File: config.mk
export PLATFORM = ihp-sg13g2
export DESIGN_NAME = q_ms_writer
export DESIGN_NICKNAME = d
export VERILOG_FILES = /design/src/rtl/q_ms_writer.sv
export SDC_FILE = /design/constraint.sdc
export NUM_CORES = 1
export LEC_CHECK = 0
export BUFFER_PORTS_ARGS = -buffer_cell sg13g2_buf_2
export CORE_ASPECT_RATIO = 0.5
export CORE_UTILIZATION = 55
export CTS_CLUSTER_SIZE = 5
export DETAILED_ROUTE_END_ITERATION = 8
export PLACE_DENSITY = 0.84
export SYNTH_ARGS = -nofsm -noshare
export SYNTH_HDL_FRONTEND = slang
export SYNTH_SLANG_ARGS = --single-unit
File: constraint.sdc
create_clock -name clk -period 2.5 [get_ports clk]
set_clock_uncertainty 0.2 [all_clocks]
set_input_delay 0.625 -clock clk [delete_from_list [all_inputs] [get_ports clk]]
set_output_delay 0.625 -clock clk [all_outputs]
set_load 0.005 [all_outputs]
File: src/rtl/q_ms_writer.sv
// Measurement-result writer: pairs queued measure requests with readout bits
// and drives the two-phase address/data write into the measurement regfile.
module q_ms_writer #(
  parameter int DEPTH = 4
) (
  input  logic                     clk,
  input  logic                     reset_n,
  input  logic                     meas_req,
  input  logic [4:0]               meas_qubit,
  output logic                     meas_ready,
  input  logic                     res_valid,
  input  logic                     res_bit,
  output logic                     wr_en,
  output logic [4:0]               wr_addr,
  output logic                     wr_valid,
  output logic                     wr_data,
  output logic [$clog2(DEPTH):0]   pending,
  output logic                     busy,
  output logic                     err_orphan,
  input  logic                     err_clr
);

  localparam int AW = $clog2(DEPTH);
  localparam int CW = AW + 1;
  localparam logic [CW-1:0] FULL = CW'(DEPTH);

  localparam logic [2:0] S_IDLE = 3'd0;
  localparam logic [2:0] S_ADDR = 3'd1;
  localparam logic [2:0] S_WAIT = 3'd2;
  localparam logic [2:0] S_DATA = 3'd3;
  localparam logic [2:0] S_GAP  = 3'd4;

  logic [4:0]    r_amem [DEPTH];
  logic          r_rmem [DEPTH];
  logic [AW-1:0] r_awp;
  logic [AW-1:0] r_arp;
  logic [AW-1:0] r_rwp;
  logic [AW-1:0] r_rrp;
  logic [CW-1:0] r_acnt;
  logic [CW-1:0] r_rcnt;
  logic [CW-1:0] r_out;
  logic [2:0]    r_st;
  logic          r_wr_en;
  logic [4:0]    r_wr_addr;
  logic          r_wr_valid;
  logic          r_wr_data;
  logic          r_err;

  logic w_afull;
  logic w_aempty;
  logic w_rempty;
  logic w_acc;
  logic w_res_ok;
  logic w_orphan;
  logic w_pop;

  assign w_afull  = (r_acnt == FULL);
  assign w_aempty = (r_acnt == '0);
  assign w_rempty = (r_rcnt == '0);
  assign w_acc    = meas_req & ~w_afull;
  // a result pairs if something is outstanding or a request lands this cycle
  assign w_res_ok = res_valid & ((r_out != '0) | w_acc);
  assign w_orphan = res_valid & ~w_res_ok;
  assign w_pop    = (r_st == S_DATA);

  always_ff @(posedge clk) begin
    if (w_acc) r_amem[r_awp] <= meas_qubit;
    if (w_res_ok) r_rmem[r_rwp] <= res_bit;
  end

  always_ff @(posedge clk or negedge reset_n) begin
    if (!reset_n) begin
      r_awp  <= '0;
      r_arp  <= '0;
      r_rwp  <= '0;
      r_rrp  <= '0;
      r_acnt <= '0;
      r_rcnt <= '0;
      r_out  <= '0;
    end else begin
      if (w_acc) r_awp <= r_awp + 1'b1;
      if (w_res_ok) r_rwp <= r_rwp + 1'b1;
      if (w_pop) begin
        r_arp <= r_arp + 1'b1;
        r_rrp <= r_rrp + 1'b1;
      end
      r_acnt <= r_acnt + CW'(w_acc) - CW'(w_pop);
      r_rcnt <= r_rcnt + CW'(w_res_ok) - CW'(w_pop);
      r_out  <= r_out + CW'(w_acc) - CW'(w_res_ok);
    end
  end

  always_ff @(posedge clk or negedge reset_n) begin
    if (!reset_n) begin
      r_st       <= S_IDLE;
      r_wr_en    <= 1'b0;
      r_wr_addr  <= '0;
      r_wr_valid <= 1'b0;
      r_wr_data  <= 1'b0;
    end else begin
      unique case (r_st)
        S_IDLE: begin
          if (!w_aempty) begin
            r_st      <= S_ADDR;
            r_wr_en   <= 1'b1;
            r_wr_addr <= r_amem[r_arp];
          end
        end
        S_ADDR: begin
          r_st    <= S_WAIT;
          r_wr_en <= 1'b0;
        end
        S_WAIT: begin
          if (!w_rempty) begin
            r_st       <= S_DATA;
            r_wr_valid <= 1'b1;
            r_wr_data  <= r_rmem[r_rrp];
          end
        end
        S_DATA: begin
          r_st       <= S_GAP;
          r_wr_valid <= 1'b0;
        end
        S_GAP: begin
          // count already reflects the pop done on leaving DATA
          if (!w_aempty) begin
            r_st      <= S_ADDR;
            r_wr_en   <= 1'b1;
            r_wr_addr <= r_amem[r_arp];
          end else begin
            r_st <= S_IDLE;
          end
        end
        default: begin
          r_st       <= S_IDLE;
          r_wr_en    <= 1'b0;
          r_wr_valid <= 1'b0;
        end
      endcase
    end
  end

  always_ff @(posedge clk or negedge reset_n) begin
    if (!reset_n) r_err <= 1'b0;
    else if (w_orphan) r_err <= 1'b1;
    else if (err_clr) r_err <= 1'b0;
  end

  assign meas_ready = ~w_afull;
  assign wr_en      = r_wr_en;
  assign wr_addr    = r_wr_addr;
  assign wr_valid   = r_wr_valid;
  assign wr_data    = r_wr_data;
  assign pending    = r_acnt;
  assign busy       = (r_acnt != '0) | (r_st != S_IDLE);
  assign err_orphan = r_err;

endmodule

# [Word-level counts from Yosys, hierarchy flattened]
# Memory sizes are Yosys's and may differ from the RTL's. A register that Yosys moved wholly into a read port is not among the register bits.
# Cells that the tools add are included.
[op_classes] add_sub_neg=10 n_mul=0 n_div=0 order_cmp=0 eq_ne=8 shifts=0 muxes=14 bitwise=11 n_reduce_logical=17
[ops] cell="case mux 3 bit (5 select lines)" count=1
[ops] cell="AND reduction 2 bit" count=5
[ops] cell="adder 3 x 1 -> 3 bit" count=3
[ops] cell="logical NOT 3 bit" count=3
[ops] cell="two-way mux 1 bit" count=9
[ops] cell="nonzero test 3 bit" count=3
[ops] cell="subtractor 3 x 1 -> 3 bit" count=3
[ops] cell="adder 2 x 1 -> 2 bit, second input constant" count=4
[ops] cell="equality test 3 x 2 -> 1 bit, second input constant" count=2
[ops] cell="equality test 3 bit, second input constant" count=2
[ops] cell="two-way mux 3 bit" count=2
[ops] cell="inequality test 2 bit, second input constant" count=3
[ops] cell="NOT 1 bit" count=6
[ops] cell="case mux 1 bit (2 select lines)" count=2
[ops] cell="OR reduction 2 bit" count=2
[ops] cell="AND 1 bit" count=3
[ops] cell="equality test 3 x 1 -> 1 bit, second input constant" count=1
[ops] cell="OR reduction 3 bit" count=1
[ops] cell="logical NOT 1 bit" count=2
[ops] cell="OR 1 bit" count=2
[ops] cell="nonzero test 2 bit" count=1
[word_totals] reg_bits=23 latchBits=0 ram_bits=24 mem_bits_ro=0 input_bits=11 out_inout_bits=14 word_cells=73 memories=2
[memory_table] memory="r_amem" words=4 width=5 read_ports=1 rd_ports_with_merged_regs=1 write_ports=1 line="33" source="logic [4:0] r_amem [DEPTH];"
[memory_table] memory="r_rmem" words=4 width=1 read_ports=1 rd_ports_with_merged_regs=1 write_ports=1 line="34" source="logic r_rmem [DEPTH];"

# [Logic depth before layout (Yosys ltp)]
# Gate-level depths: netlist of run 1.
[logic_depth] word_depth=8 mapped_depth=6 ltp_nobuf=6

# [Least setup slack after synthesis of run 1]
# OpenSTA, ideal clock, no wires.
[synth_timing] path_type="in2reg" startpoint="input port meas_req" endpoint="memory r_amem[0][0]" setup_time_ps=122 arrival_time_ps=1216 required_time_ps=2178 slack_ps=962 path_stages=5 path_buffers=1 cell_sequence="inv_1 a21o_1 buf_4 nor3_2 mux2_1"
[synth_via] elab_chain_len=3
[synth_lines] element="start: declaration" line="8" source="input logic meas_req,"
[synth_lines] element="AND 1 bit" line="60" source="assign w_acc = meas_req & ~w_afull;"
[synth_lines] element="two-way mux 1 bit" line="67" source="if (w_acc) r_amem[r_awp] <= meas_qubit;"
[synth_lines] element="two-way mux 1 bit (implied by the code)" line="67"
[synth_lines] element="end: declaration" line="33"
# Every way passes these cells.

# [Worst setup path in the final report of run 1]
[layout_timing] startpoint="register r_acnt[0], in the netlist pending[0]" endpoint="output port busy"
[layout_via] elab_chain_len=2
[layout_lines] element="start: declaration" line="39" source="logic [CW-1:0] r_acnt;"
[layout_lines] element="start signal: assignment" line="87" source="r_acnt <= r_acnt + CW'(w_acc) - CW'(w_pop);"
[layout_lines] element="nonzero test 3 bit" line="155" source="assign busy = (r_acnt != '0) | (r_st != S_IDLE);"
[layout_lines] element="OR 1 bit" line="155"
[layout_lines] element="end: declaration" line="18" source="output logic busy,"
# Every way passes these cells.

==> reports/results.ini, run 1 <==
[status]
outcome = complete, no violations

[detailed_routing]
drt_iter0_markers = 85
ant_nets = 0
viasPerCell = 6.09
drc_errors = 0
drt_wl_total_mm = 6.27
firstDrtPassIters = 4
vias = 1523
wl_per_cell_um = 25.1

[setup_path]
endpoint_kind = output port
cp_max_fo = 7
critical_path_class = flip-flop to output port
r2r_start = pending[2]$_DFF_PN0_
r2r_cells = 6
cp-startpoint = pending[0]$_DFF_PN0_
reg2reg_to = r_rcnt[2]$_DFF_PN0_
crit_required_ns = 1.67
cp.arrival_ns = 0.98
crit_path_end = busy
r2r_slack_ns = 0.93
start_kind = flip-flop

[timing]
period_needed_ns = 1.81
finalCritPeriodShare = 0.724
rsz0062_at_grt = no
worst_pin_slew_ns = 0.375
max_slew_margin = 0.851
fin_tns_setup_ns = 0
fmax_mhz = 553
setup_viol = 0
drv_fanout = 0
hold_violations = 0
slew_violations = 0

[logic_synthesis]
synth.most_common_cell = dfrbpq_1
yosys-top-cells-count = 53 x dfrbpq_1, 32 x mux2_1, 15 x xnor2_1
netlist_area_um2 = 4400
syn-instance-count = 190
ys_seq_elements = 53
seq_area_frac_synth = 0.590
synth.largest_area_cell = dfrbpq_1
ys_warn_count = 1
synthTopCellsByArea = dfrbpq_1 59%, mux2_1 13%, mux4_1 5.2%
ys.flop_type = dfrbpq_1
syn_area_per_cell_um2 = 23.2
yosysTopAreaCellShare = 0.590
synthDistinctLibCells = 31

[cts]
clockBufferDepth = 2
clk_latency_ns = 0.24
cts_hold_repair.buffers = 0
postCtsSetupRepairBufs = 0
root_buffer = buf_4
clock_sinks = 53
tritoncts = built
h-tree-depth = 3
clk_pin_slew_ns = 0.05
cts_resized = 0
cts_buffers = 9

[floorplan]
die_area_um2 = 15900
ioPinCount = 25
core_um2 = 7640
die_h_um = 98.3
start_util = 0.577
rows = 16
die_x_um = 162
well_tap_count = 0

[global_route]
track_usage = 0.0591
grt_first_pass_wirelength_mm = 10.4
metal4_usage = 0.000897
first_global_vias = 1633
grt-ovfl-total = 0
grt-busiest-layer = Metal2
grt_util_metal2 = 0.158
grt.metal3_usage = 0.0880
grt_max_degree = 9
antenna_found_initial = 0

[finish]
synthToLayoutAreaGrowth_pct = 11.9
nFillCells = 357
regArea_um2 = 2600
nets = 260
final_layout_size_suffix_gt1_frac = 0.168
num_antenna_cells = 0
multi_input_area_um2 = 1690
fin_util = 0.645

[power]
peakVddDrop_uv = 6080
p_leak_nw = 199
cellPowerDensity_nw_per_um2 = 643

[placed_design]
port_buffers = 24
dp_hpwl_mm = 4.79
routabilityCongestion = 0.448

[hold_path]
worstHoldPathType = flip-flop to flip-flop
hold_depth = 1

[job]
maxCapViolations = 0

layout make-up:
type	instances	area share
tie cells	24	0.0353
multi-input cells	121	0.344
repair buffers	30	0.0530
inverters	10	0.0114
clock inverters	3	0.00331
clock buffers	9	0.0265
flip-flops and latches	53	0.527
layer usage:
| layer | wire length [µm] | part of all wire |
|---|---|---|
| Metal3 | 2600 | 0.41 |
| Metal5 | 0 | 0 |
| Metal2 | 3570 | 0.57 |
| Metal4 | 97 | 0.015 |
critical path, stage by stage (launching register included):
cell      delay [ns]
dfrbpq_1        0.25
nor3_1          0.26
nand3b_1        0.13
buf_2           0.10
where the power goes:
group,switching [mW],internal [mW]
combinational,0.311,0.544
sequential,0.247,1.75
clock,0.176,0.136
state kept, by name, summed over array words and instances, names as in the netlist, 2 cells and up:
name     count
r_out        3
pending      3
r_st         3
r_amem      20
r_rmem       4
r_rwp        2
r_rcnt       3
r_awp        2
wr_addr      5
r_rrp        2
r_arp        2
layout by cell type (no fill, tap or decap):
cell / instances
nor3_1: 5
o21ai_1: 7
tiehi: 24
nand2_2: 1
nand2b_1: 6
a22oi_1: 2
nor2_2: 1
nand3b_1: 4
mux4_1: 6
xor2_1: 1
a21oi_1: 4
nor2b_1: 1
xnor2_1: 15
nor2_1: 5
inv_2: 1
or3_1: 1
buf_1: 6
mux2_1: 32
and2_1: 1
nand3_1: 9
nor3_2: 2
nor2b_2: 2
or2_1: 2
nand2_1: 8
inv_1: 12
buf_2: 24
nor4_1: 3
a21oi_2: 1
buf_4: 9
or3_2: 1
dfrbpq_1: 53
a21o_1: 1
worst min-delay path by stage:
stage                               startpoint                   end  slack (ns)
final                      r_rcnt[2]$_DFF_PN0_   r_rcnt[2]$_DFF_PN0_        0.09
after CTS                  r_rcnt[2]$_DFF_PN0_   r_rcnt[2]$_DFF_PN0_         0.1
after floorplan            r_rcnt[2]$_DFF_PN0_   r_rcnt[2]$_DFF_PN0_        0.06
after global placement     r_rcnt[2]$_DFF_PN0_   r_rcnt[2]$_DFF_PN0_        0.07
after global routing       r_rcnt[2]$_DFF_PN0_   r_rcnt[2]$_DFF_PN0_        0.11
after detailed placement  r_rrp[1]$_DFFE_PN0P_  r_rrp[1]$_DFFE_PN0P_        0.09
kinds of logic (layout without fill, tap and decap cells):
logic type | after synthesis | count (layout) | synth area share
muxes | 38 | 38 | 0.184
AOI/OAI and AO/OA | 15 | 15 | 0.0338
and+or+nand+nor | 52 | 52 | 0.114
other | 1 | 24 | 0.00165
xor gates and xnor gates | 16 | 16 | 0.0527
buffers and inverters | 15 | 52 | 0.0243
DFF | 53 | 53 | 0.590
through the flow:
step	std cells	area (µm²)	hold slack, ns	worst slack [ns]	power (mW)
5_1_grt	250	4930	0.108	0.564	3.34
3_3_place_gp	238	4780	0.0707	0.695	2.83
4_1_cts	250	4930	0.0965	0.673	3.19
2_1_floorplan	213	4570	0.0602	0.962	2.62
3_5_place_dp	238	4780	0.0850	0.650	2.88
6_report	250	4930	0.0911	0.690	3.17
Note: power is estimated with default switching activity, not from simulation.
==> run 2: changes to the inputs <==
Settings changed: ABC_AREA set to 1, CORE_UTILIZATION 55 to 52, PLACE_DENSITY 0.84 to 0.83.
Clock period 2.5 ns to 1.5 ns, I/O delays scaled along.
==> reports/results.ini, run 2 <==
[detailed_routing]
drt_iter0_markers = 87  ; +2.4%
ant_nets = 0  ; unchanged
firstDrtPassIters = 4  ; unchanged
vias = 1736  ; +14%
viasPerCell = 5.39  ; -12%
wl_per_cell_um = 19.2  ; -23%
drt_wl_total_mm = 6.20  ; -1.2%
drc_errors = 0  ; unchanged

[setup_path]
endpoint_kind = output port
r2r_cells = 11  ; +5
start_kind = flip-flop
critical_path_class = flip-flop to output port
cp.arrival_ns = 0.83  ; -0.15 ns
cp_max_fo = 5  ; -2
crit_required_ns = 0.92  ; -0.75 ns

[global_route]
metal4_usage = 0.00202  ; +0.00113
grt_max_degree = 9  ; unchanged
grt_first_pass_wirelength_mm = 10.7  ; +2.5%
grt-busiest-layer = Metal2
grt-ovfl-total = 0  ; unchanged
first_global_vias = 1850  ; +13%
track_usage = 0.0576  ; -0.00155
grt.metal3_usage = 0.0830  ; -0.00501
antenna_found_initial = 0  ; unchanged
grt_util_metal2 = 0.155  ; -0.00221

[floorplan]
rows = 16  ; unchanged
well_tap_count = 0  ; unchanged
core_um2 = 7840  ; +2.7%
start_util = 0.563  ; -0.0133
ioPinCount = 25  ; unchanged
die_h_um = 100  ; +1.9%
die_x_um = 165  ; +2.3%
die_area_um2 = 16600  ; +4.3%

[logic_synthesis]
syn_area_per_cell_um2 = 17.4  ; -25%
synthTopCellsByArea = dfrbpq_1 59%, o21ai_1 9.7%, nand2_1 6.2%
ys_warn_count = 1  ; unchanged
yosys-top-cells-count = 53 x dfrbpq_1, 47 x o21ai_1, 38 x nand2_1
yosysTopAreaCellShare = 0.588  ; -0.00171
synth.largest_area_cell = dfrbpq_1
ys_seq_elements = 53  ; unchanged
seq_area_frac_synth = 0.588  ; -0.00171
synthDistinctLibCells = 22  ; -29%
ys.flop_type = dfrbpq_1
synth.most_common_cell = dfrbpq_1
netlist_area_um2 = 4420  ; +0.29%
syn-instance-count = 254  ; +34%

[cts]
cts_buffers = 9  ; unchanged
root_buffer = buf_4
clk_pin_slew_ns = 0.05  ; about the same
clockBufferDepth = 2  ; unchanged
cts_hold_repair.buffers = 0  ; unchanged
clock_sinks = 53  ; unchanged
clk_latency_ns = 0.23  ; about the same
h-tree-depth = 3  ; unchanged
tritoncts = built

[hold_path]
hold_depth = 1  ; unchanged
worstHoldPathType = flip-flop to flip-flop

[finish]
final_common_cell = dfrbpq_1
nFillCells = 381  ; +6.7%
top_register = r_amem
synthToLayoutAreaGrowth_pct = 14.1
final_layout_size_suffix_gt1_frac = 0.158  ; -0.00961
largest_reg_flops = 20  ; unchanged
nets = 332  ; +28%
fin_util = 0.643  ; -0.00261
layout_common_cells = 53 x dfrbpq_1, 47 x o21ai_1, 38 x nand2_1
multi_input_area_um2 = 1650  ; -2.5%
num_antenna_cells = 0  ; unchanged
regArea_um2 = 2600  ; unchanged

[power]
p_sw_mw = 1.33  ; +81%
power.share.sequential = 0.617  ; -0.014
cellPowerDensity_nw_per_um2 = 1020  ; +58%
peakVddDrop_uv = 16900  ; +180%
clock_power_share = 0.099  ; about the same
p_leak_nw = 203  ; +2.1%
switching_share = 0.259  ; +0.0275
p_int_mw = 3.80  ; +56%
combPwrFrac = 0.284  ; +0.014

[timing]
finalCritPeriodShare = 0.939
rsz0062_at_grt = yes
max_slew_margin = 0.849  ; -0.00177
setup_viol = 0  ; unchanged
fmax_mhz = 710
worst_hold_slack_ns = 0.0870  ; -0.00404 ns
drv_fanout = 0  ; unchanged
period_needed_ns = 1.41
hold_violations = 0  ; unchanged
worst_pin_slew_ns = 0.379  ; +0.00445 ns
slew_violations = 0  ; unchanged

[placed_design]
dp_hpwl_mm = 4.91  ; +2.5%
routabilityCongestion = 0.452  ; +1.0%
port_buffers = 24  ; unchanged

[job]
maxCapViolations = 0  ; unchanged

[status]
outcome = complete, no violations

==> run 2: worst max-delay path: stages, from the launching register on <==
cell      delay [ns]
dfrbpq_1        0.24
nor3_2          0.13
and2_1          0.12
nand2_1         0.05
buf_2           0.08
==> run 2: power groups by stage <==
stage                     Sequential, mW  Clock [mW]  Combinational (mW)
after detailed placement            3.19           0                1.46
after floorplan                     3.12           0                1.08
after global routing                3.22       0.588                1.67
after global placement              3.17           0                1.41
final                               3.17       0.508                1.46
after CTS                           3.17       0.527                1.47
==> run 2: path summary, 6_finish.rpt <==
kind	startpoint	end	slack, ns
worst max-delay path	pending[1]$_DFF_PN0_	busy	0.09
worst min-delay path	r_rwp[0]$_DFFE_PN0P_	r_rwp[0]$_DFFE_PN0P_	0.09
worst max register to register	pending[1]$_DFF_PN0_	r_rcnt[2]$_DFF_PN0_	0.12
worst min register to register	r_rwp[0]$_DFFE_PN0P_	r_rwp[0]$_DFFE_PN0P_	0.09
max in group asynchronous	reset_n	r_out[2]$_DFF_PN0_	0.64
min in group asynchronous	reset_n	r_arp[1]$_DFFE_PN0P_	0.16
==> run 2: final cells by class <==
class / instances / area share
inverter: 27 / 0.0292
clock inverter: 3 / 0.00324
clock buffer: 9 / 0.0259
sequential: 53 / 0.515
tie: 24 / 0.0346
multi-input combinational: 170 / 0.328
timing repair buffer: 36 / 0.0641
==> run 2: cells by family (layout without fill, tap and decap cells) <==
kind of cell,count (synthesis),after routing,share of synthesized area
other,1,24,0.00164
AOI/OAI and AO/OA,58,58,0.122
DFF,53,53,0.588
muxes,6,6,0.0247
xor gates and xnor gates,19,19,0.0624
buffers and inverters,30,75,0.0382
and+or+nand+nor,87,87,0.163
==> run 2: repair_timing <==
| action | in CTS | in global routing |
|---|---|---|
| gates resized for setup | 0 | 1 |
| endpoints found under the setup margin | 0 | 1 |
| setup buffers | 0 | 0 |
==> run 2: through the flow <==
step | instance area (µm²) | power [mW] | instances | TNS [ns] | setup slack (ns)
2_1_floorplan | 4580 | 4.20 | 277 | 0 | 0.234
3_3_place_gp | 4880 | 4.58 | 310 | 0 | 0.116
3_5_place_dp | 4880 | 4.65 | 310 | 0 | 0.0670
4_1_cts | 5030 | 5.16 | 322 | 0 | 0.0337
5_1_grt | 5040 | 5.48 | 322 | -0.00565 | -0.00565
6_report | 5040 | 5.13 | 322 | 0 | 0.0911
==> run 2: layer usage <==
| layer | up-vias | wire length, µm |
|---|---|---|
| Metal5 | - | 0 |
| Metal4 | 0 | 210 |
| Metal3 | 41 | 2430 |
| Metal2 | 722 | 3550 |
| Metal1 | 973 | - |
